This run uses the ASAP7 PDK with modified .lib files. The gates' delay, capacitance and power values were changed, so the results differ from those of the original ASAP7. The other PDK files (.lef, .gds, wire RC) are unchanged.

### config.mk
export PLATFORM = asap7
export DESIGN_NAME = difftest_commit_queue
export DESIGN_NICKNAME = d
export VERILOG_FILES = /design/src/rtl/difftest_commit_queue_pkg.sv /design/src/rtl/diff_fifo.sv /design/src/rtl/difftest_commit_queue.sv
export SDC_FILE = /design/constraint.sdc
export NUM_CORES = 1
export LEC_CHECK = 0
export BUFFER_PORTS_ARGS = -buffer_cell BUFx2_ASAP7_75t_R
export CAP_MARGIN = 0
export CORE_AREA = 1.5 1.5 31.4 31.6
export CORNER = WC
export DETAILED_ROUTE_END_ITERATION = 8
export DIE_AREA = 0 0 32.9 33.1
export PLACE_DENSITY_LB_ADDON = 0.15
export SLEW_MARGIN = 10
export SYNTH_ARGS = -nofsm -noshare
export SYNTH_HDL_FRONTEND = slang
export SYNTH_SLANG_ARGS = --single-unit
export WC_NLDM_LIB_FILES = /design/modified/asap7sc7p5t_AO_RVT_SS_nldm_211120.lib /design/modified/asap7sc7p5t_INVBUF_RVT_SS_nldm_220122.lib /design/modified/asap7sc7p5t_OA_RVT_SS_nldm_211120.lib /design/modified/asap7sc7p5t_SIMPLE_RVT_SS_nldm_211120.lib /design/modified/asap7sc7p5t_SEQ_RVT_SS_nldm_220123.lib
### constraint.sdc
# times in ps, capacitances in fF
create_clock -name clk -period 1490 [get_ports clk]
set_clock_uncertainty 5 [all_clocks]
set_input_delay 223.5 -clock clk [delete_from_list [all_inputs] [get_ports clk]]
set_output_delay 223.5 -clock clk [all_outputs]
set_load 1 [all_outputs]
### src/rtl/difftest_commit_queue_pkg.sv
// rtl/difftest_commit_queue_pkg.sv - shared widths and pointer-size helper for the commit queue
package difftest_commit_queue_pkg;

    localparam int DIFF_DATA_WIDTH = 32;
    localparam int DIFF_SEQ_WIDTH  = 64;
    localparam int DIFF_DEPTH      = 4;

    // Pointer carries one extra wrap bit beyond the index so full and empty differ.
    function automatic int ptr_bits(input int depth);
        return $clog2(depth) + 1;
    endfunction

endpackage

### src/rtl/diff_fifo.sv
// rtl/diff_fifo.sv - generic synchronous FIFO with wrap-bit pointers
module diff_fifo
    import difftest_commit_queue_pkg::*;
#(
    parameter int WIDTH = 8,
    parameter int DEPTH = 4
) (
    input  logic                       clk,
    input  logic                       rst_n,
    input  logic                       push_i,
    input  logic                       pop_i,
    input  logic [WIDTH-1:0]           wdata_i,
    output logic [WIDTH-1:0]           rdata_o,
    output logic                       full_o,
    output logic                       empty_o,
    output logic [ptr_bits(DEPTH)-1:0] count_o
);

    localparam int CW = ptr_bits(DEPTH);
    localparam int AW = CW - 1;

    logic [WIDTH-1:0] mem_q [DEPTH];
    logic [CW-1:0]    wr_ptr_q, wr_ptr_d;
    logic [CW-1:0]    rd_ptr_q, rd_ptr_d;
    logic             do_push, do_pop;

    assign count_o = wr_ptr_q - rd_ptr_q;
    assign full_o  = (count_o == CW'(DEPTH));
    assign empty_o = (count_o == '0);
    assign rdata_o = mem_q[rd_ptr_q[AW-1:0]];

    // A pop frees the slot a same-cycle push into a full FIFO needs.
    assign do_pop  = pop_i && !empty_o;
    assign do_push = push_i && (!full_o || do_pop);

    assign wr_ptr_d = do_push ? wr_ptr_q + 1'b1 : wr_ptr_q;
    assign rd_ptr_d = do_pop  ? rd_ptr_q + 1'b1 : rd_ptr_q;

    always_ff @(posedge clk or negedge rst_n) begin
        if (!rst_n) begin
            wr_ptr_q <= '0;
            rd_ptr_q <= '0;
        end else begin
            wr_ptr_q <= wr_ptr_d;
            rd_ptr_q <= rd_ptr_d;
        end
    end

    always_ff @(posedge clk) begin
        if (do_push) begin
            mem_q[wr_ptr_q[AW-1:0]] <= wdata_i;
        end
    end

endmodule

### src/rtl/difftest_commit_queue.sv
// rtl/difftest_commit_queue.sv - sequence-tagged commit record queue with stall and overflow reporting
module difftest_commit_queue
    import difftest_commit_queue_pkg::*;
#(
    parameter int DATA_WIDTH = DIFF_DATA_WIDTH,
    parameter int DEPTH      = DIFF_DEPTH,
    parameter int SEQ_WIDTH  = DIFF_SEQ_WIDTH
) (
    input  logic                       clk,
    input  logic                       rst_n,
    input  logic                       diffen,
    input  logic [DATA_WIDTH-1:0]      diffPC,
    input  logic [DATA_WIDTH-1:0]      diffInstr,
    input  logic [DATA_WIDTH-1:0]      nextPC,
    output logic                       out_valid,
    input  logic                       out_ready,
    output logic [DATA_WIDTH-1:0]      out_pc,
    output logic [DATA_WIDTH-1:0]      out_instr,
    output logic [DATA_WIDTH-1:0]      out_next_pc,
    output logic [SEQ_WIDTH-1:0]       out_seq,
    output logic                       commit_stall,
    output logic                       overflow,
    output logic [SEQ_WIDTH-1:0]       commit_cnt,
    output logic [ptr_bits(DEPTH)-1:0] occupancy
);

    localparam int CW = ptr_bits(DEPTH);
    localparam int RW = 3 * DATA_WIDTH + SEQ_WIDTH;

    logic [SEQ_WIDTH-1:0] cnt_q, cnt_d;
    logic                 ovf_q, ovf_d;
    logic                 full, empty, pop, push_ok;
    logic [RW-1:0]        wdata, rdata;

    assign pop     = out_valid && out_ready;
    assign push_ok = diffen && (!full || pop);
    assign wdata   = {diffPC, diffInstr, nextPC, cnt_q};

    assign cnt_d = push_ok ? cnt_q + 1'b1 : cnt_q;
    assign ovf_d = ovf_q || (diffen && full && !pop);

    diff_fifo #(
        .WIDTH (RW),
        .DEPTH (DEPTH)
    ) u_fifo (
        .clk     (clk),
        .rst_n   (rst_n),
        .push_i  (push_ok),
        .pop_i   (pop),
        .wdata_i (wdata),
        .rdata_o (rdata),
        .full_o  (full),
        .empty_o (empty),
        .count_o (occupancy)
    );

    always_ff @(posedge clk or negedge rst_n) begin
        if (!rst_n) begin
            cnt_q <= '0;
            ovf_q <= 1'b0;
        end else begin
            cnt_q <= cnt_d;
            ovf_q <= ovf_d;
        end
    end

    assign out_valid    = !empty;
    assign commit_stall = (occupancy >= CW'(DEPTH - 1));
    assign overflow     = ovf_q;
    assign commit_cnt   = cnt_q;

    // Idle outputs read as zero rather than stale storage contents.
    assign {out_pc, out_instr, out_next_pc, out_seq} = out_valid ? rdata : '0;

endmodule

### asap7_excerpts/config.mk
# Some lines of asap7/config.mk
# A value set with ?= is a default, which the design's own settings replace.
export DONT_USE_CELLS          = *x1p*_ASAP7* *xp*_ASAP7*
export DONT_USE_CELLS          += SDF* ICG*
export IO_PLACER_H             ?= M4
export IO_PLACER_V             ?= M5
export MIN_ROUTING_LAYER       ?= M2
export MIN_CLK_ROUTING_LAYER   ?= M4
export MAX_ROUTING_LAYER       ?= M7
### asap7_excerpts/tech.lef
# Some lines of asap7/lef/asap7_tech_1x_201209.lef
LAYER M2
  TYPE ROUTING ;
  DIRECTION HORIZONTAL ;
  WIDTH 0.018 ;
  PITCH 0.045 0.036 ;
END M2
LAYER M3
  TYPE ROUTING ;
  DIRECTION VERTICAL ;
  PITCH 0.036 ;
  WIDTH 0.018 ;
END M3
LAYER M4
  TYPE ROUTING ;
  DIRECTION HORIZONTAL ;
  PITCH 0.048 ;
  WIDTH 0.024 ;
END M4
LAYER M5
  TYPE ROUTING ;
  DIRECTION VERTICAL ;
  PITCH 0.048 ;
  WIDTH 0.024 ;
END M5
LAYER M6
  TYPE ROUTING ;
  DIRECTION HORIZONTAL ;
  PITCH 0.064 ;
  WIDTH 0.032 ;
END M6
LAYER M7
  TYPE ROUTING ;
  DIRECTION VERTICAL ;
  PITCH 0.064 ;
  WIDTH 0.032 ;
  TYPE ROUTING ;
  DIRECTION VERTICAL ;
END M7
# Some lines of asap7/lef/asap7sc7p5t_28_R_1x_220121a.lef
SITE asap7sc7p5t
  CLASS CORE ;
  SIZE 0.054 BY 0.270 ;
END asap7sc7p5t
### asap7_excerpts/setRC.tcl
# Some lines of asap7/setRC.tcl
# Resistance in kohm and capacitance in fF, per um of wire. Final timing uses extracted values instead.
set_layer_rc -layer M2 -resistance 4.62311E-02 -capacitance 1.84542E-01
set_layer_rc -layer M3 -resistance 3.63251E-02 -capacitance 1.53955E-01
set_layer_rc -layer M4 -resistance 2.03083E-02 -capacitance 1.89434E-01
set_layer_rc -layer M5 -resistance 1.93005E-02 -capacitance 1.71593E-01
set_layer_rc -layer M6 -resistance 1.18619E-02 -capacitance 1.76146E-01
set_layer_rc -layer M7 -resistance 1.25311E-02 -capacitance 1.47030E-01
set_wire_rc -signal -resistance 3.23151E-02 -capacitance 1.73323E-01
set_wire_rc -clock -resistance 5.13971E-02 -capacitance 1.44549E-01
### asap7_excerpts/modified/cells.lib
/* modified .lib (not the original values) */
/* Excerpt of the modified library that the flow read. Cells: for some kinds of gate, the type with
   the most instances after synthesis of run 1. Some cells of the worst setup path after synthesis
   of run 1 are included. Delay tables are given for some arcs of that path, cut to the rows and
   columns near its slews and loads. Where several tables fit an arc's edges, the slowest sets its
   delay; tables that set no delay on this path are left out. Further tables are examples, with
   their first few index points only. All files have the units and conditions of the first.
   Everything else is left out. */
/* /design/modified/asap7sc7p5t_AO_RVT_SS_nldm_211120.lib (modified) */
library (asap7sc7p5t_AO_RVT_SS_nldm_211120) {
  delay_model : table_lookup;
  capacitive_load_unit (1,ff);
  leakage_power_unit : "1pW";
  time_unit : "1ps";
  voltage_unit : "1V";
  input_threshold_pct_fall : 50;
  input_threshold_pct_rise : 50;
  nom_voltage : 0.63;
  output_threshold_pct_fall : 50;
  output_threshold_pct_rise : 50;
  slew_lower_threshold_pct_fall : 10;
  slew_lower_threshold_pct_rise : 10;
  slew_upper_threshold_pct_fall : 90;
  slew_upper_threshold_pct_rise : 90;
  lu_table_template (delay_template_7x7_x1) {
    variable_1 : input_net_transition;
    variable_2 : total_output_net_capacitance;
  }
  cell (AO21x1_ASAP7_75t_R) {
    area : 0.08748;
    leakage_power () {
      value : 2154.02;
    }
    pin (Y) {
      direction : output;
      function : "(A1 * A2) + (B)";
      timing () {
        related_pin : "A1";
        timing_sense : positive_unate;
        timing_type : combinational;
        cell_rise (delay_template_7x7_x1) {
          index_1 ("5, 10, 20");
          index_2 ("0.72, 1.44");
          values ( \
            "38.758, 47.0055", \
            "40.7414, 48.9937", \
            "44.5775, 52.776" \
          );
        }
      }
    }
    pin (A1) {
      direction : input;
      capacitance : 0.643132;
    }
    pin (A2) {
      direction : input;
      capacitance : 0.660315;
    }
    pin (B) {
      direction : input;
      capacitance : 0.661426;
    }
  }
}
/* /design/modified/asap7sc7p5t_INVBUF_RVT_SS_nldm_220122.lib (modified) */
library (asap7sc7p5t_INVBUF_RVT_SS_nldm_211120) {
  lu_table_template (delay_template_7x7_x1) {
    variable_1 : input_net_transition;
    variable_2 : total_output_net_capacitance;
  }
  cell (BUFx2_ASAP7_75t_R) {
    area : 0.0729;
    leakage_power () {
      value : 1942.48;
    }
    pin (Y) {
      direction : output;
      function : "A";
      timing () {
        related_pin : "A";
        timing_sense : positive_unate;
        timing_type : combinational;
        cell_fall (delay_template_7x7_x1) {
          index_1 ("20, 40, 80");
          index_2 ("2.88, 5.76, 11.52");
          values ( \
            "48.8891, 59.1594, 78.012", \
            "58.0391, 68.2686, 86.9257", \
            "72.8663, 83.4894, 102.444" \
          );
        }
      }
    }
    pin (A) {
      direction : input;
      capacitance : 0.45585;
    }
  }
  cell (INVx1_ASAP7_75t_R) {
    area : 0.04374;
    leakage_power () {
      value : 876.876;
    }
    pin (Y) {
      direction : output;
      function : "!A";
      timing () {
        related_pin : "A";
        timing_sense : negative_unate;
        timing_type : combinational;
        cell_fall (delay_template_7x7_x1) {
          index_1 ("40, 80, 160");
          index_2 ("2.88, 5.76");
          values ( \
            "44.6939, 64.2215", \
            "61.6389, 85.8816", \
            "84.1294, 118.541" \
          );
        }
      }
    }
    pin (A) {
      direction : input;
      capacitance : 0.596129;
    }
  }
}
/* /design/modified/asap7sc7p5t_OA_RVT_SS_nldm_211120.lib (modified) */
library (asap7sc7p5t_OA_RVT_SS_nldm_211120) {
  lu_table_template (delay_template_7x7_x1) {
    variable_1 : input_net_transition;
    variable_2 : total_output_net_capacitance;
  }
  power_lut_template (power_template_7x7_x1) {
    variable_1 : input_transition_time;
    variable_2 : total_output_net_capacitance;
  }
  cell (OA211x2_ASAP7_75t_R) {
    area : 0.11664;
    leakage_power () {
      value : 2222.27;
    }
    pin (Y) {
      direction : output;
      function : "(A1 * B * C) + (A2 * B * C)";
      internal_power () {
        related_pin : "C";
        when : "(!A1 * A2 * B)";
        rise_power (power_template_7x7_x1) {
          index_1 ("5, 10, 20");
          index_2 ("1.44, 2.88, 5.76");
          values ( \
            "0.222074, 0.227894, 0.236168", \
            "0.22103, 0.226867, 0.235218", \
            "0.219191, 0.225491, 0.233726" \
          );
        }
      }
    }
    pin (A1) {
      direction : input;
      capacitance : 0.597324;
    }
    pin (A2) {
      direction : input;
      capacitance : 0.635452;
    }
    pin (B) {
      direction : input;
      capacitance : 0.481723;
    }
    pin (C) {
      direction : input;
      capacitance : 0.495206;
    }
  }
  cell (OA21x2_ASAP7_75t_R) {
    area : 0.10206;
    pin (Y) {
      direction : output;
      function : "(A1 * B) + (A2 * B)";
      timing () {
        related_pin : "B";
        timing_sense : positive_unate;
        timing_type : combinational;
        when : "(A1 * !A2)";
        cell_rise (delay_template_7x7_x1) {
          index_1 ("20, 40, 80");
          index_2 ("1.44, 2.88");
          values ( \
            "58.8475, 68.5231", \
            "67.1131, 76.7831", \
            "80.8975, 90.8493" \
          );
        }
      }
    }
    pin (A1) {
      direction : input;
      capacitance : 0.677167;
    }
    pin (A2) {
      direction : input;
      capacitance : 0.71666;
    }
    pin (B) {
      direction : input;
      capacitance : 0.701723;
    }
  }
}
/* /design/modified/asap7sc7p5t_SIMPLE_RVT_SS_nldm_211120.lib (modified) */
library (asap7sc7p5t_SIMPLE_RVT_SS_nldm_211120) {
  lu_table_template (delay_template_7x7_x1) {
    variable_1 : input_net_transition;
    variable_2 : total_output_net_capacitance;
  }
  power_lut_template (power_template_7x7_x1) {
    variable_1 : input_transition_time;
    variable_2 : total_output_net_capacitance;
  }
  cell (AND2x2_ASAP7_75t_R) {
    area : 0.08748;
    leakage_power () {
      value : 1784.18;
    }
    pin (Y) {
      direction : output;
      function : "(A * B)";
      timing () {
        related_pin : "B";
        timing_sense : positive_unate;
        timing_type : combinational;
        cell_fall (delay_template_7x7_x1) {
          index_1 ("40, 80");
          index_2 ("1.44, 2.88, 5.76");
          values ( \
            "56.0464, 62.3686, 73.1749", \
            "71.3101, 78.2129, 89.4603" \
          );
        }
      }
    }
    pin (A) {
      direction : input;
      capacitance : 0.456446;
    }
    pin (B) {
      direction : input;
      capacitance : 0.500196;
    }
  }
  cell (FAx1_ASAP7_75t_R) {
    area : 0.20412;
    leakage_power () {
      value : 2385.48;
    }
    pin (CON) {
      direction : output;
      function : "(!A * !B) + (!A * !CI) + (!B * !CI)";
      timing () {
        related_pin : "CI";
        timing_sense : negative_unate;
        timing_type : combinational;
        when : "(!A * B)";
        cell_rise (delay_template_7x7_x1) {
          index_1 ("10, 20, 40");
          index_2 ("0.72, 1.44");
          values ( \
            "51.5856, 68.335", \
            "56.3427, 73.1044", \
            "67.1598, 83.6713" \
          );
        }
      }
    }
    pin (SN) {
      direction : output;
      function : "(A * B * !CI) + (A * !B * CI) + (!A * B * CI) + (!A * !B * !CI)";
    }
    pin (A) {
      direction : input;
      capacitance : 2.03452;
    }
    pin (B) {
      direction : input;
      capacitance : 2.22612;
    }
    pin (CI) {
      direction : input;
      capacitance : 1.68928;
    }
  }
  cell (NAND2x1_ASAP7_75t_R) {
    area : 0.08748;
    leakage_power () {
      value : 897.512;
    }
    pin (Y) {
      direction : output;
      function : "(!A) + (!B)";
      timing () {
        related_pin : "A";
        timing_sense : negative_unate;
        timing_type : combinational;
        cell_rise (delay_template_7x7_x1) {
          index_1 ("40, 80, 160");
          index_2 ("1.44, 2.88, 5.76, 11.52");
          values ( \
            "34.8209, 45.0656, 64.5775, 104.15", \
            "47.1013, 60.2659, 80.9857, 120.678", \
            "64.0945, 81.9954, 110.11, 153.113" \
          );
        }
      }
      internal_power () {
        related_pin : "B";
        rise_power (power_template_7x7_x1) {
          index_1 ("5, 10, 20");
          index_2 ("0.72, 1.44");
          values ( \
            "0.267863, 0.276241", \
            "0.256862, 0.267352", \
            "0.248319, 0.253978" \
          );
        }
      }
    }
    pin (A) {
      direction : input;
      capacitance : 1.25786;
    }
    pin (B) {
      direction : input;
      capacitance : 1.25724;
    }
  }
  cell (NOR2x1_ASAP7_75t_R) {
    area : 0.08748;
    leakage_power () {
      value : 2164.05;
    }
    pin (Y) {
      direction : output;
      function : "(!A * !B)";
      timing () {
        related_pin : "A";
        timing_sense : negative_unate;
        timing_type : combinational;
        cell_rise (delay_template_7x7_x1) {
          index_1 ("5, 10, 20");
          index_2 ("0.72, 1.44");
          values ( \
            "17.7098, 23.6154", \
            "19.7825, 25.732", \
            "23.3708, 29.3647" \
          );
        }
      }
    }
    pin (A) {
      direction : input;
      capacitance : 1.10944;
    }
    pin (B) {
      direction : input;
      capacitance : 1.12767;
    }
  }
  cell (OR4x1_ASAP7_75t_R) {
    area : 0.10206;
    leakage_power () {
      value : 1146.57;
    }
    pin (Y) {
      direction : output;
      function : "(A) + (B) + (C) + (D)";
      timing () {
        related_pin : "A";
        timing_sense : positive_unate;
        timing_type : combinational;
        cell_rise (delay_template_7x7_x1) {
          index_1 ("5, 10");
          index_2 ("0.72, 1.44");
          values ( \
            "28.0331, 35.1294", \
            "30.7583, 37.8559" \
          );
        }
      }
    }
    pin (A) {
      direction : input;
      capacitance : 0.675865;
    }
    pin (B) {
      direction : input;
      capacitance : 0.622054;
    }
    pin (C) {
      direction : input;
      capacitance : 0.617141;
    }
    pin (D) {
      direction : input;
      capacitance : 0.640434;
    }
  }
  cell (TIEHIx1_ASAP7_75t_R) {
    area : 0.04374;
    leakage_power () {
      value : 1.01567;
    }
    pin (H) {
      direction : output;
      function : "1";
    }
  }
  cell (XNOR2x1_ASAP7_75t_R) {
    area : 0.17496;
    pin (Y) {
      direction : output;
      function : "(A * B) + (!A * !B)";
      timing () {
        related_pin : "A";
        timing_sense : positive_unate;
        timing_type : combinational;
        when : "B";
        cell_rise (delay_template_7x7_x1) {
          index_1 ("80, 160");
          index_2 ("0.72, 1.44, 2.88");
          values ( \
            "82.9744, 88.7933, 98.5591", \
            "106.624, 112.863, 122.896" \
          );
        }
      }
    }
    pin (A) {
      direction : input;
      capacitance : 1.43489;
    }
    pin (B) {
      direction : input;
      capacitance : 1.44398;
    }
  }
  cell (XNOR2x2_ASAP7_75t_R) {
    area : 0.16038;
    leakage_power () {
      value : 2427.17;
    }
    pin (Y) {
      direction : output;
      function : "(A * B) + (!A * !B)";
    }
    pin (A) {
      direction : input;
      capacitance : 0.929257;
    }
    pin (B) {
      direction : input;
      capacitance : 0.884555;
    }
  }
}
/* /design/modified/asap7sc7p5t_SEQ_RVT_SS_nldm_220123.lib (modified) */
library (asap7sc7p5t_SEQ_RVT_SS_nldm_220123) {
  lu_table_template (delay_template_7x7) {
    variable_1 : input_net_transition;
    variable_2 : total_output_net_capacitance;
  }
  power_lut_template (passive_power_template_7x1) {
    variable_1 : input_transition_time;
  }
  cell (DFFASRHQNx1_ASAP7_75t_R) {
    area : 0.37908;
    pin (QN) {
      direction : output;
      function : "IQN";
      timing () {
        related_pin : "CLK";
        timing_sense : non_unate;
        timing_type : rising_edge;
        cell_rise (delay_template_7x7) {
          index_1 ("5, 10, 20");
          index_2 ("0.72, 1.44, 2.88");
          values ( \
            "70.1323, 77.694, 90.2327", \
            "71.8454, 79.4207, 91.9558", \
            "75.3034, 82.886, 95.4227" \
          );
        }
      }
    }
    pin (CLK) {
      direction : input;
      capacitance : 0.399263;
    }
    pin (D) {
      direction : input;
      capacitance : 0.485586;
    }
    pin (RESETN) {
      direction : input;
      capacitance : 0.647703;
    }
    pin (SETN) {
      direction : input;
      capacitance : 0.944297;
    }
    ff (IQN,IQNN) {
      clear : "!SETN";
      clocked_on : "CLK";
      next_state : "!D";
      preset : "!RESETN";
    }
  }
  cell (DFFHQNx1_ASAP7_75t_R) {
    area : 0.2916;
    leakage_power () {
      value : 2959.35;
    }
    pin (QN) {
      direction : output;
      function : "IQN";
    }
    pin (CLK) {
      direction : input;
      capacitance : 0.410907;
      internal_power () {
        when : "(!D * !QN)";
        fall_power (passive_power_template_7x1) {
          index_1 ("5, 10");
          values ( \
            "0.455815, 0.453691" \
          );
        }
      }
    }
    pin (D) {
      direction : input;
      capacitance : 0.482748;
    }
    ff (IQN,IQNN) {
      clocked_on : "CLK";
      next_state : "!D";
    }
  }
}
The following results are with the modified .lib, not the original.
---- The excerpt's cells in the synthesized netlist of run 1 ----
cells by type
  cell                           number  area of all instances (um^2)
  DFFHQNx1                       640     186.624
  NAND2x1                        452     39.541
  INVx1                          395     17.277
  AO21x1                         387     33.855
  AND2x2                         330     28.868
  OA211x2                        324     37.791
  OA21x2                         291     29.699
  BUFx2                          273     19.902
  NOR2x1                         212     18.546
  DFFASRHQNx1                    71      26.915
  XNOR2x2                        54      8.661
  OR4x1                          41      4.184
  XNOR2x1                        17      2.974
  FAx1                           1       0.204
  TIEHIx1                        1       0.044
  types not in the excerpt (19)  296     31.843
  all cells                      3785    486.928

---- Worst setup path after synthesis of run 1, arc by arc ----
OpenSTA, ideal clock, no wires.
start of the path
  path type ............................... register to output
  launch clock arrival .................... 0.0 ps
arcs
  cell         pins       edge in and out  slew at the input (ps)  fanout  load (fF)  cell delay (ps)
  DFFASRHQNx1  CLK to QN  rise to rise     0.0                     1       0.46       65.7
  BUFx2        A to Y     rise to rise     23.9                    10      5.13       57.2
  INVx1        A to Y     rise to fall     54.6                    10      4.56       63.2
  BUFx2        A to Y     fall to fall     76.7                    10      5.40       80.9
  AND2x2       B to Y     fall to fall     46.2                    1       1.69       59.5
  FAx1         CI to CON  fall to rise     23.5                    1       1.42       74.5
  XNOR2x1      A to Y     rise to rise     147.7                   1       0.88       104.4
  XNOR2x2      B to Y     rise to fall     80.6                    9       7.77       154.3
  NAND2x1      A to Y     fall to rise     86.0                    9       4.18       71.5
  BUFx2        A to Y     rise to rise     88.9                    10      4.80       78.6
  BUFx2        A to Y     rise to rise     54.0                    10      7.32       78.5
  OA21x2       B to Y     rise to rise     75.0                    1       1.00       76.1
end of the path
  arrival ................................. 964.6 ps
  required time ........................... 1261.5 ps
  slack ................................... 296.9 ps

The following results are with the modified .lib, not the original.
==> results of run 1 <==
## metrics by stage
| stage | util [%] | std cells | area, um^2 | power, uW |
|---|---|---|---|---|
| 2_1_floorplan | - | 3855 | 490.0 | 2245 |
| 3_3_place_gp | 56.33 | 4192 | 504.2 | 2562 |
| 3_5_place_dp | 56.33 | 4192 | 504.2 | 2567 |
| 4_1_cts | 58.21 | 4268 | 520.9 | 2954 |
| 5_1_grt | 58.26 | 4271 | 521.4 | 3042 |
| 6_report | 58.26 | 4271 | 521.4 | 2943 |
## power by group through the flow
stage / combinational (uW) / sequential (uW) / clock (uW)
2_1_floorplan: 1310 / 931 / 0
3_3_place_gp: 1610 / 954 / 0
3_5_place_dp: 1610 / 955 / 0
4_1_cts: 1620 / 938 / 398
5_1_grt: 1680 / 948 / 411
6_report: 1610 / 937 / 395
## kinds of logic after synthesis
logic type | after synthesis
buffers and inverters | 733
other | 1
DFF | 711
adders and majority gates | 1
AOI/OAI and AO/OA | 1135
xor gates and xnor gates | 71
and+or+nand+nor | 1133
## cell type report
class,count,area share (%)
timing repair buffer,399,6.230
inverter,396,3.339
sequential,711,40.95
multi-input combinational,2340,44.11
tap,278,1.555
tie,71,0.5956
clock buffer,64,3.067
clock inverter,12,0.1482
## flip-flops by register name, summed over array words and instances (netlist names)
register,cells
u_fifo.rd_ptr_q,3
overflow,1
u_fifo.wr_ptr_q,3
u_fifo.mem_q,640
commit_cnt,64
## final timing paths
check | start | to | slack [ps] | cells after the start
max in group asynchronous | rst_n | commit_cnt[49] | 1174 | 2
hold / removal | overflow | overflow | 77 | 1
setup / recovery | u_fifo.rd_ptr_q[1] | out_instr[25] | 69 | 8
min in group asynchronous | rst_n | commit_cnt[9] | 80 | 1
hold reg to reg | overflow | overflow | 77 | 1
setup reg to reg | u_fifo.wr_ptr_q[0] | u_fifo.mem_q[2][84] | 303 | 9
## per-layer routing
layer	global-route usage, %	vias to the layer above	part of all wire, %
M1	-	12600	-
M3	22.05	1652	46
M6	0	0	0
M2	28.03	17910	41
M4	3.066	268	9.8
M7	0	-	0
M5	2.296	0	3.1
## cells in the mapped netlist (2+ instances only)
master / number
DFFHQNx1: 640
NAND2x1: 452
INVx1: 395
AO21x1: 387
AND2x2: 330
OA211x2: 324
OA21x2: 291
BUFx2: 273
NOR2x1: 212
AOI21x1: 128
DFFASRHQNx1: 71
BUFx3: 55
XNOR2x2: 54
OR4x1: 41
OR3x1: 35
OR5x1: 26
XNOR2x1: 17
OR2x2: 15
BUFx6f: 7
AND3x1: 6
AND4x1: 5
AND5x1: 4
NOR3x1: 3
AOI211x1: 2
BUFx4f: 2
NAND2x2: 2
==> flow_metrics.env, run 1 <==
export IMPL_status="complete, no violations"
export IMPL_synth_compound_area_share_pct=24.04
export IMPL_grt_first_pass_wirelength_um=16000
export IMPL_cap_viol_max_count=0
export IMPL_power_density_nw_per_um2=5644
export IMPL_final_common_cell="DFFHQNx1"
export IMPL_switchingPower_uw=929.8
export IMPL_rsz0062_at_grt="no"
export IMPL_wl_per_cell_um=2.488
export IMPL_drcViolationCount=0
export IMPL_yosysWarnings=1
export IMPL_ctsHoldBuffers=0
export IMPL_syn_inst=3785
export IMPL_num_vias=32430
export IMPL_grt_usage_pct=11.33
export IMPL_register_area_um2=213.5
export IMPL_die_x_um=32.90
export IMPL_m4_length_um=1038
export IMPL_dpl_hpwl_um=6999
export IMPL_cp_max_fo=64
export IMPL_vdd_ir_drop_max_uv=1931
export IMPL_start_kind="register"
export IMPL_worst_ep_arrival_time_ps=1192
export IMPL_netlist_area_leader_share_pct=38.33
export IMPL_synthArstFlopShare_pct=9.986
export IMPL_cp_num_buf_inv=5
export IMPL_die_height_um=33.10
export IMPL_vias_per_cell=7.593
export IMPL_syn_avg_cell_area_um2=0.1286
export IMPL_cts_resized_gates=0
export IMPL_crit_family="buffers and inverters"
export IMPL_io_buffers=329
export IMPL_critPathKind="register to output port"
export IMPL_synth_flop_cell="DFFHQNx1"
export IMPL_gp_congestion=0.5590
export IMPL_path_clk_slew_ps=31
export IMPL_synth_seq_area_share_pct=43.85
export IMPL_synth_comb_area_leader="compound AO/OA/AOI/OAI gates"
export IMPL_grt_pass1_vias=28590
export IMPL_core_area_um2=895.0
export IMPL_synth_area_leader_cell="DFFHQNx1"
export IMPL_grt_max_degree=82
export IMPL_leakagePower_uw=6.046
export IMPL_area_delta_synth_final_pct=7.087
export IMPL_setup_viol=0
export IMPL_post_route_period_util_pct=95.34
export IMPL_seqPwrFrac_pct=31.8
export IMPL_setup_tns_ps=0
export IMPL_first_pass_iters=4
export IMPL_holdWs_ps=76.95
export IMPL_clock_fmax_ghz=0.7039
export IMPL_synthXorXnorAreaFrac_pct=2.389
export IMPL_end_kind="output port"
export IMPL_p_int_uw=2007
export IMPL_pre_cts_ws_ps=289.6
export IMPL_slew_headroom_pct=12.64
export IMPL_switching_share_pct=31.59
export IMPL_setup_ws_ps=69.43
export IMPL_clkPwrFrac_pct=13.4
export IMPL_synth_top_cells_by_area="DFFHQNx1 (38%), NAND2x1 (8.1%), OA211x2 (7.8%)"
export IMPL_cp_cell_sequence="BUFx6f -> BUFx6f -> BUFx6f -> BUFx3 -> NAND2x1 -> OA211x2 -> OA21x2 -> BUFx2"
export IMPL_n_antenna_cell=0
export IMPL_cts_root_buf="BUFx8"
export IMPL_dr_first_iter_drc_count=721
export IMPL_slowest_delay_ps=167
export IMPL_p_comb_share_pct=54.7
export IMPL_cts_buffers=43
export IMPL_syn_cell_area_um2=486.9
export IMPL_start_util_pct=54.41
export IMPL_yosys_area_share_simple_pct=20.76
export IMPL_cts_setup_buffers=0
export IMPL_wl_m2_um=4333
export IMPL_synth_fa_ha_area_share_pct=0.04192
export IMPL_die_area_um2=1089
export IMPL_rows=111
export IMPL_multiInputGateArea_um2=230.0
export IMPL_nets=4063
export IMPL_drive_above_1_share_pct=37.47
export IMPL_overflow=0
export IMPL_hold_viol_final=0
export IMPL_nFillCells=4926
export IMPL_cts_sinks=711
export IMPL_clk_path_buf_depth=3
export IMPL_layout_common_cells="DFFHQNx1 (640), NAND2x1 (452), INVx1 (395)"
export IMPL_required_ps=1262
export IMPL_min_path_type="register to register"
export IMPL_drtAntennaViolNets=0
export IMPL_wl_m3_um=4928
export IMPL_path_common_cell="BUFx6f"
export IMPL_clock_latency_ps=183
export IMPL_drv_slew=0
export IMPL_htreeDepth=2
export IMPL_ys_ff_latch=711
export IMPL_tightest_slew_ps=279.5
export IMPL_io_pins=330
export IMPL_wirelength_um=10630
export IMPL_synth_distinct_cells=34
export IMPL_min_period_ps=1421
export IMPL_crit_slowest_cell="BUFx3"
export IMPL_cts_tree="done"
Note: power is estimated with default switching activity, not from simulation.
==> inputs of run 2 (changes only) <==
--- a/config.mk
+++ b/config.mk
@@ -7,10 +7,10 @@
 export LEC_CHECK = 0
 export BUFFER_PORTS_ARGS = -buffer_cell BUFx2_ASAP7_75t_R
 export CAP_MARGIN = 0
-export CORE_AREA = 1.5 1.5 31.4 31.6
+export CORE_AREA = 1 1 30.9 31.1
 export CORNER = WC
 export DETAILED_ROUTE_END_ITERATION = 8
-export DIE_AREA = 0 0 32.9 33.1
+export DIE_AREA = 0 0 31.9 32.1
 export PLACE_DENSITY_LB_ADDON = 0.15
 export SLEW_MARGIN = 10
 export SYNTH_ARGS = -nofsm -noshare
The following results are with the modified .lib, not the original.
==> run 2 against run 1 <==
Net effect:
- first-iteration DRC count shrank 9.7%
- clock power decreased by 2%
- maximum frequency barely moved
- critical path type unchanged
- largest power group unchanged
==> flow_metrics.env, run 2 (synthesis results as in run 1) <==
export IMPL_vdd_ir_drop_max_uv=1807
export IMPL_io_buffers=329
export IMPL_ctsHoldBuffers=0
export IMPL_min_path_type="register to register"
export IMPL_dr_first_iter_drc_count=651
export IMPL_power_density_nw_per_um2=5628
export IMPL_die_height_um=32.10
export IMPL_first_pass_iters=4
export IMPL_largest_reg_flops=640
export IMPL_setup_viol=0
export IMPL_cts_root_buf="BUFx8"
export IMPL_nets=4057
export IMPL_grt_first_pass_wirelength_um=15650
export IMPL_worst_ep_arrival_time_ps=1191
export IMPL_clock_fmax_ghz=0.7044
export IMPL_tightest_slew_ps=272.2
export IMPL_cts_resized_gates=0
export IMPL_final_common_cell="DFFHQNx1"
export IMPL_cp_max_fo=57
export IMPL_cts_sinks=711
export IMPL_place_area_um2=503.7
export IMPL_wl_per_cell_um=2.402
export IMPL_core_area_um2=895.0
export IMPL_clk_path_buf_depth=3
export IMPL_nFillCells=4909
export IMPL_vias_per_cell=7.593
export IMPL_status="complete, no violations"
export IMPL_grt_usage_pct=11.73
export IMPL_final_cell_area_um2=520.6
export IMPL_setup_tns_ps=0
export IMPL_required_ps=1262
export IMPL_cts_setup_buffers=0
export IMPL_rsz0062_at_grt="no"
export IMPL_rows=111
export IMPL_drtAntennaViolNets=0
export IMPL_slew_headroom_pct=14.94
export IMPL_dpl_hpwl_um=6655
export IMPL_start_kind="register"
export IMPL_hold_viol_final=0
export IMPL_clock_latency_ps=182
export IMPL_wirelength_um=10240
export IMPL_path_clk_slew_ps=29
export IMPL_cap_viol_max_count=0
export IMPL_critPathKind="register to output port"
export IMPL_start_util_pct=54.41
export IMPL_cts_buffers=43
export IMPL_drv_slew=0
export IMPL_num_vias=32380
export IMPL_htreeDepth=2
export IMPL_drive_above_1_share_pct=37.40
export IMPL_gp_congestion=0.5641
export IMPL_n_antenna_cell=0
export IMPL_layout_common_cells="DFFHQNx1 (640), NAND2x1 (452), INVx1 (394)"
export IMPL_min_period_ps=1420
export IMPL_io_pins=330
export IMPL_die_area_um2=1024
export IMPL_cts_tree="done"
export IMPL_overflow=0
export IMPL_grt_pass1_vias=28820
export IMPL_area_delta_synth_final_pct=6.905
export IMPL_drcViolationCount=0
export IMPL_grt_max_degree=73
export IMPL_end_kind="output port"
export IMPL_leakagePower_uw=6.023
export IMPL_die_x_um=31.90
export IMPL_post_route_period_util_pct=95.28
==> run 2: cell types whose count changed in the layout (fill, tap and decap cells not counted), sizes merged <==
cell  previous run  this run
BUF            463       457
==> run 2: path summary, 6_finish.rpt <==
| check | from | to | slack (ps) | cells past startpoint |
|---|---|---|---|---|
| max in group asynchronous | rst_n | commit_cnt[45] | 1173 | 2 |
| min in group asynchronous | rst_n | commit_cnt[10] | 81 | 1 |
| min | overflow | overflow | 77 | 1 |
| max | u_fifo.rd_ptr_q[1] | out_instr[5] | 70 | 8 |
| min reg2reg | overflow | overflow | 77 | 1 |
| max reg2reg | u_fifo.rd_ptr_q[0] | u_fifo.mem_q[3][104] | 249 | 9 |
==> run 2: critical path: stages, from the launching register on <==
cell and delay (ps):
DFFASRHQNx1 84, BUFx3 126, BUFx6f 136, BUFx3 165, BUFx6f 147, NAND2x1 31, OA211x2 103, OA21x2 78
BUFx2 48
==> run 2: per-stage QoR <==
stage	total power (uW)	instances	worst slack, ps	util, %	hold WS, ps
6_report	2930	4265	70.27	58.16	76.55
2_1_floorplan	2245	3855	296.9	-	72.84
3_5_place_dp	2556	4187	252.7	56.28	75.79
5_1_grt	3027	4265	21.10	58.16	69.54
4_1_cts	2937	4263	70.71	58.12	73.52
3_3_place_gp	2551	4187	267.7	56.28	75.45
==> run 2: area by class of cell <==
type                            instances  area [um^2]  share of cell area (%)
Multi-Input combinational cell       2340        230.0                   44.19
Sequential cell                       711        213.5                   41.02
Clock inverter                         12       0.8748                  0.1681
Clock buffer                           64        15.57                   2.991
Inverter                              396        17.41                   3.344
Timing Repair Buffer                  393        31.92                   6.131
Tap cell                              278        8.106                   1.557
Tie cell                               71        3.106                  0.5966
==> run 2: report_power, final <==
group | leakage [uW] | internal, uW | total, uW | switching, uW
registers | 2.05 | 800 | 936 | 134
clock network | 0.354 | 243 | 389 | 145
logic | 3.62 | 956 | 1600 | 644
==> run 2: routing by layer <==
layer,up-vias,wire length [um],track usage (%),part of all wire (%)
M7,-,0,0,0
M6,0,0,0,0
M5,4,351,2.602,3.4
M4,283,978,2.625,9.5
M3,1684,4794,22.93,47
M2,17830,4118,29.40,40
M1,12590,-,-,-
==> inputs of run 3 (changes only) <==
--- a/config.mk
+++ b/config.mk
@@ -5,12 +5,13 @@
 export SDC_FILE = /design/constraint.sdc
 export NUM_CORES = 1
 export LEC_CHECK = 0
+export ABC_AREA = 1
 export BUFFER_PORTS_ARGS = -buffer_cell BUFx2_ASAP7_75t_R
 export CAP_MARGIN = 0
-export CORE_AREA = 1 1 30.9 31.1
+export CORE_AREA = 1 1 34.1 34.3
 export CORNER = WC
 export DETAILED_ROUTE_END_ITERATION = 8
-export DIE_AREA = 0 0 31.9 32.1
+export DIE_AREA = 0 0 35.1 35.3
 export PLACE_DENSITY_LB_ADDON = 0.15
 export SLEW_MARGIN = 10
 export SYNTH_ARGS = -nofsm -noshare
The following results are with the modified .lib, not the original.
==> run 3 against run 2 <==
Net effect:
- critical path depth increased by 8
- global-route usage decreased by 1.1 points
- largest power group unchanged
- first-iteration DRC count decreased by 29%
- sequential power decreased by 2%
- final area increased by 19%
- combinational power increased by 8%
- clock-buffer cell count increased by 1
- area after synthesis increased by 22%
- hold slack got worse by 11 ps
- cell count increased by 19%
- synthesized cell count increased by 21%
==> flow_metrics.env, run 3 <==
export IMPL_status="complete, no violations"
export IMPL_ys_ff_latch=711
export IMPL_required_ps=1262
export IMPL_io_buffers=329
export IMPL_start_kind="register"
export IMPL_clock_latency_ps=194
export IMPL_path_common_cell="NAND2x1"
export IMPL_start_util_pct=54.26
export IMPL_setup_tns_ps=0
export IMPL_rsz0062_at_grt="no"
export IMPL_wl_per_cell_um=2.165
export IMPL_tightest_slew_ps=249.2
export IMPL_num_vias=34210
export IMPL_clk_path_buf_depth=3
export IMPL_yosysWarnings=1
export IMPL_dr_first_iter_drc_count=459
export IMPL_htreeDepth=2
export IMPL_grt_usage_pct=10.66
export IMPL_power_density_nw_per_um2=4985
export IMPL_cts_buffers=45
export IMPL_drv_slew=0
export IMPL_die_x_um=35.10
export IMPL_drive_above_1_share_pct=37.88
export IMPL_netlist_top_cells_count="NOR2x1 (1021), DFFHQNx1 (640), AND2x2 (587), NOR2x2 (427), INVx1 (407)"
export IMPL_vias_per_cell=6.715
export IMPL_syn_inst=4590
export IMPL_drtAntennaViolNets=0
export IMPL_synth_distinct_cells=31
export IMPL_leakagePower_uw=8.122
export IMPL_core_area_um2=1098
export IMPL_synth_area_leader_cell="DFFHQNx1"
export IMPL_overflow=0
export IMPL_largest_reg_flops=640
export IMPL_grt_max_degree=72
export IMPL_vdd_ir_drop_max_uv=2908
export IMPL_slew_headroom_pct=22.13
export IMPL_cp_max_fo=42
export IMPL_gp_congestion=0.5844
export IMPL_cap_viol_max_count=0
export IMPL_critPathKind="register to output port"
export IMPL_cts_root_buf="BUFx8"
export IMPL_synth_top_cells_by_area="DFFHQNx1 (31%), NOR2x1 (15%), NOR2x2 (10%)"
export IMPL_synth_flop_cell="DFFHQNx1"
export IMPL_end_kind="output port"
export IMPL_setup_viol=0
export IMPL_area_delta_synth_final_pct=3.932
export IMPL_drcViolationCount=0
export IMPL_final_common_cell="NOR2x1"
export IMPL_io_pins=330
export IMPL_syn_avg_cell_area_um2=0.1297
export IMPL_wirelength_um=11030
export IMPL_n_antenna_cell=0
export IMPL_dpl_hpwl_um=7754
export IMPL_netlist_area_leader_share_pct=31.34
export IMPL_crit_slowest_cell="FAx1"
export IMPL_cts_tree="done"
export IMPL_grt_first_pass_wirelength_um=17020
export IMPL_wl_m3_um=5142
export IMPL_path_clk_slew_ps=30
export IMPL_slowest_delay_ps=104
export IMPL_ctsHoldBuffers=0
export IMPL_nets=4851
export IMPL_clock_fmax_ghz=0.7101
export IMPL_yosysMostFrequentCell="NOR2x1"
export IMPL_m4_length_um=846
export IMPL_min_period_ps=1408
export IMPL_synth_seq_area_share_pct=35.86
export IMPL_layout_common_cells="NOR2x1 (1021), DFFHQNx1 (640), AND2x2 (587)"
export IMPL_holdWs_ps=65.05
export IMPL_min_path_type="input pin to async pin"
export IMPL_hold_viol_final=0
export IMPL_worst_ep_arrival_time_ps=1180
export IMPL_die_height_um=35.30
export IMPL_die_area_um2=1239
export IMPL_cp_cell_sequence="BUFx6f -> CKINVDCx14 -> NAND2x1 -> INVx1 -> FAx1 -> INVx1 -> NAND2x1 -> NAND2x1 -> NAND2x1 -> NAND2x2 -> INVx1 -> NAND2x1 -> BUFx6f -> BUFx10 -> OA21x2 -> BUFx2"
export IMPL_cts_sinks=711
export IMPL_synthArstFlopShare_pct=9.986
export IMPL_rows=123
export IMPL_grt_pass1_vias=31350
export IMPL_post_route_period_util_pct=94.52
export IMPL_wl_m2_um=4756
export IMPL_syn_cell_area_um2=595.5
export IMPL_first_pass_iters=4
-- run 3: changes by cell type after synthesis, sizes merged, moves of 33 or more --
cell,change
NAND2,-237
XNOR2,-70
OR4,-42
OA211,-324
BUF,+57
AOI21,+33
AND2,+317
OA21,-131
OR3,-35
NOR2,+1236
AO21,-220
XOR2,+45
AO22,+160
NAND3,+40
-- run 3: layout make-up --
cell class / count / area (um^2)
clock buffers: 65 / 17.57
clock inverters: 18 / 2.012
fillers: 5985 / 478.6
inverters: 414 / 18.71
multi-input cells: 3070 / 318.6
flip-flops and latches: 711 / 213.5
well taps: 308 / 8.981
tie cells: 71 / 3.106
repair buffers: 435 / 36.14
repair inverters: 2 / 0.2041
-- run 3: worst max-delay path: cells and delay by family (launching register included) --
family / cells / cell delay [ps]
buf+inv: 8 / 447
simple gates: 6 / 231
fa+ha+maj: 1 / 104
flops: 1 / 84
compound gates: 1 / 82
-- run 3: metal layers --
metal | global-route usage (%) | share of wire [%]
M7 | 0 | 0
M5 | 1.956 | 2.6
M2 | 26.50 | 43
M3 | 20.97 | 47
M4 | 2.666 | 7.7
M6 | 0 | 0
-- run 3: logic make-up (layout without fill, tap and decap cells) --
family / count (synthesis) / count (layout) / share of synthesized area (%)
buffers and inverters: 808 / 934 / 10.62
XOR/XNOR: 46 / 46 / 1.239
AND/OR/NAND/NOR: 2368 / 2368 / 40.22
adder cells (fa/ha/maj): 1 / 1 / 0.03428
other: 1 / 71 / 0.007346
flip-flops: 711 / 711 / 35.86
AO/OA/AOI/OAI: 655 / 655 / 12.01
-- run 3: final timing paths --
kind	slack, ps	startpoint	endpoint	cells after the start
min reg2reg	88	overflow	overflow	1
min in group clk	88	overflow	overflow	1
min	65	rst_n	commit_cnt[31]	1
max reg2reg	322	u_fifo.rd_ptr_q[0]	u_fifo.mem_q[2][127]	17
max	82	u_fifo.rd_ptr_q[0]	out_seq[61]	16
max in group asynchronous	1204	rst_n	commit_cnt[55]	2
-- run 3: through the flow --
| stage | setup slack, ps | std cells | utilization (%) | area (um^2) | power (uW) |
|---|---|---|---|---|---|
| 2_1_floorplan | 344.7 | 4660 | - | 598.5 | 2425 |
| 3_3_place_gp | 205.5 | 5006 | 54.55 | 598.7 | 2665 |
| 3_5_place_dp | 199.0 | 5006 | 54.55 | 598.7 | 2674 |
| 4_1_cts | 32.23 | 5091 | 56.36 | 618.6 | 3104 |
| 5_1_grt | 18.12 | 5094 | 56.39 | 618.9 | 3201 |
| 6_report | 81.67 | 5094 | 56.39 | 618.9 | 3085 |
-- run 3: power by group --
part	internal [uW]	switching [uW]	total (uW)
sequential	803	116	921
combinational	953	770	1730
clock	282	153	436
total	2040	1040	3090
-- run 3: repair_timing --
item / in CTS / in global routing
setup buffers: 1 / 2
endpoints found under the setup margin: 73 / 64
resized for setup: 2 / 0
gates cloned: 1 / 1
pin swaps: 0 / 1
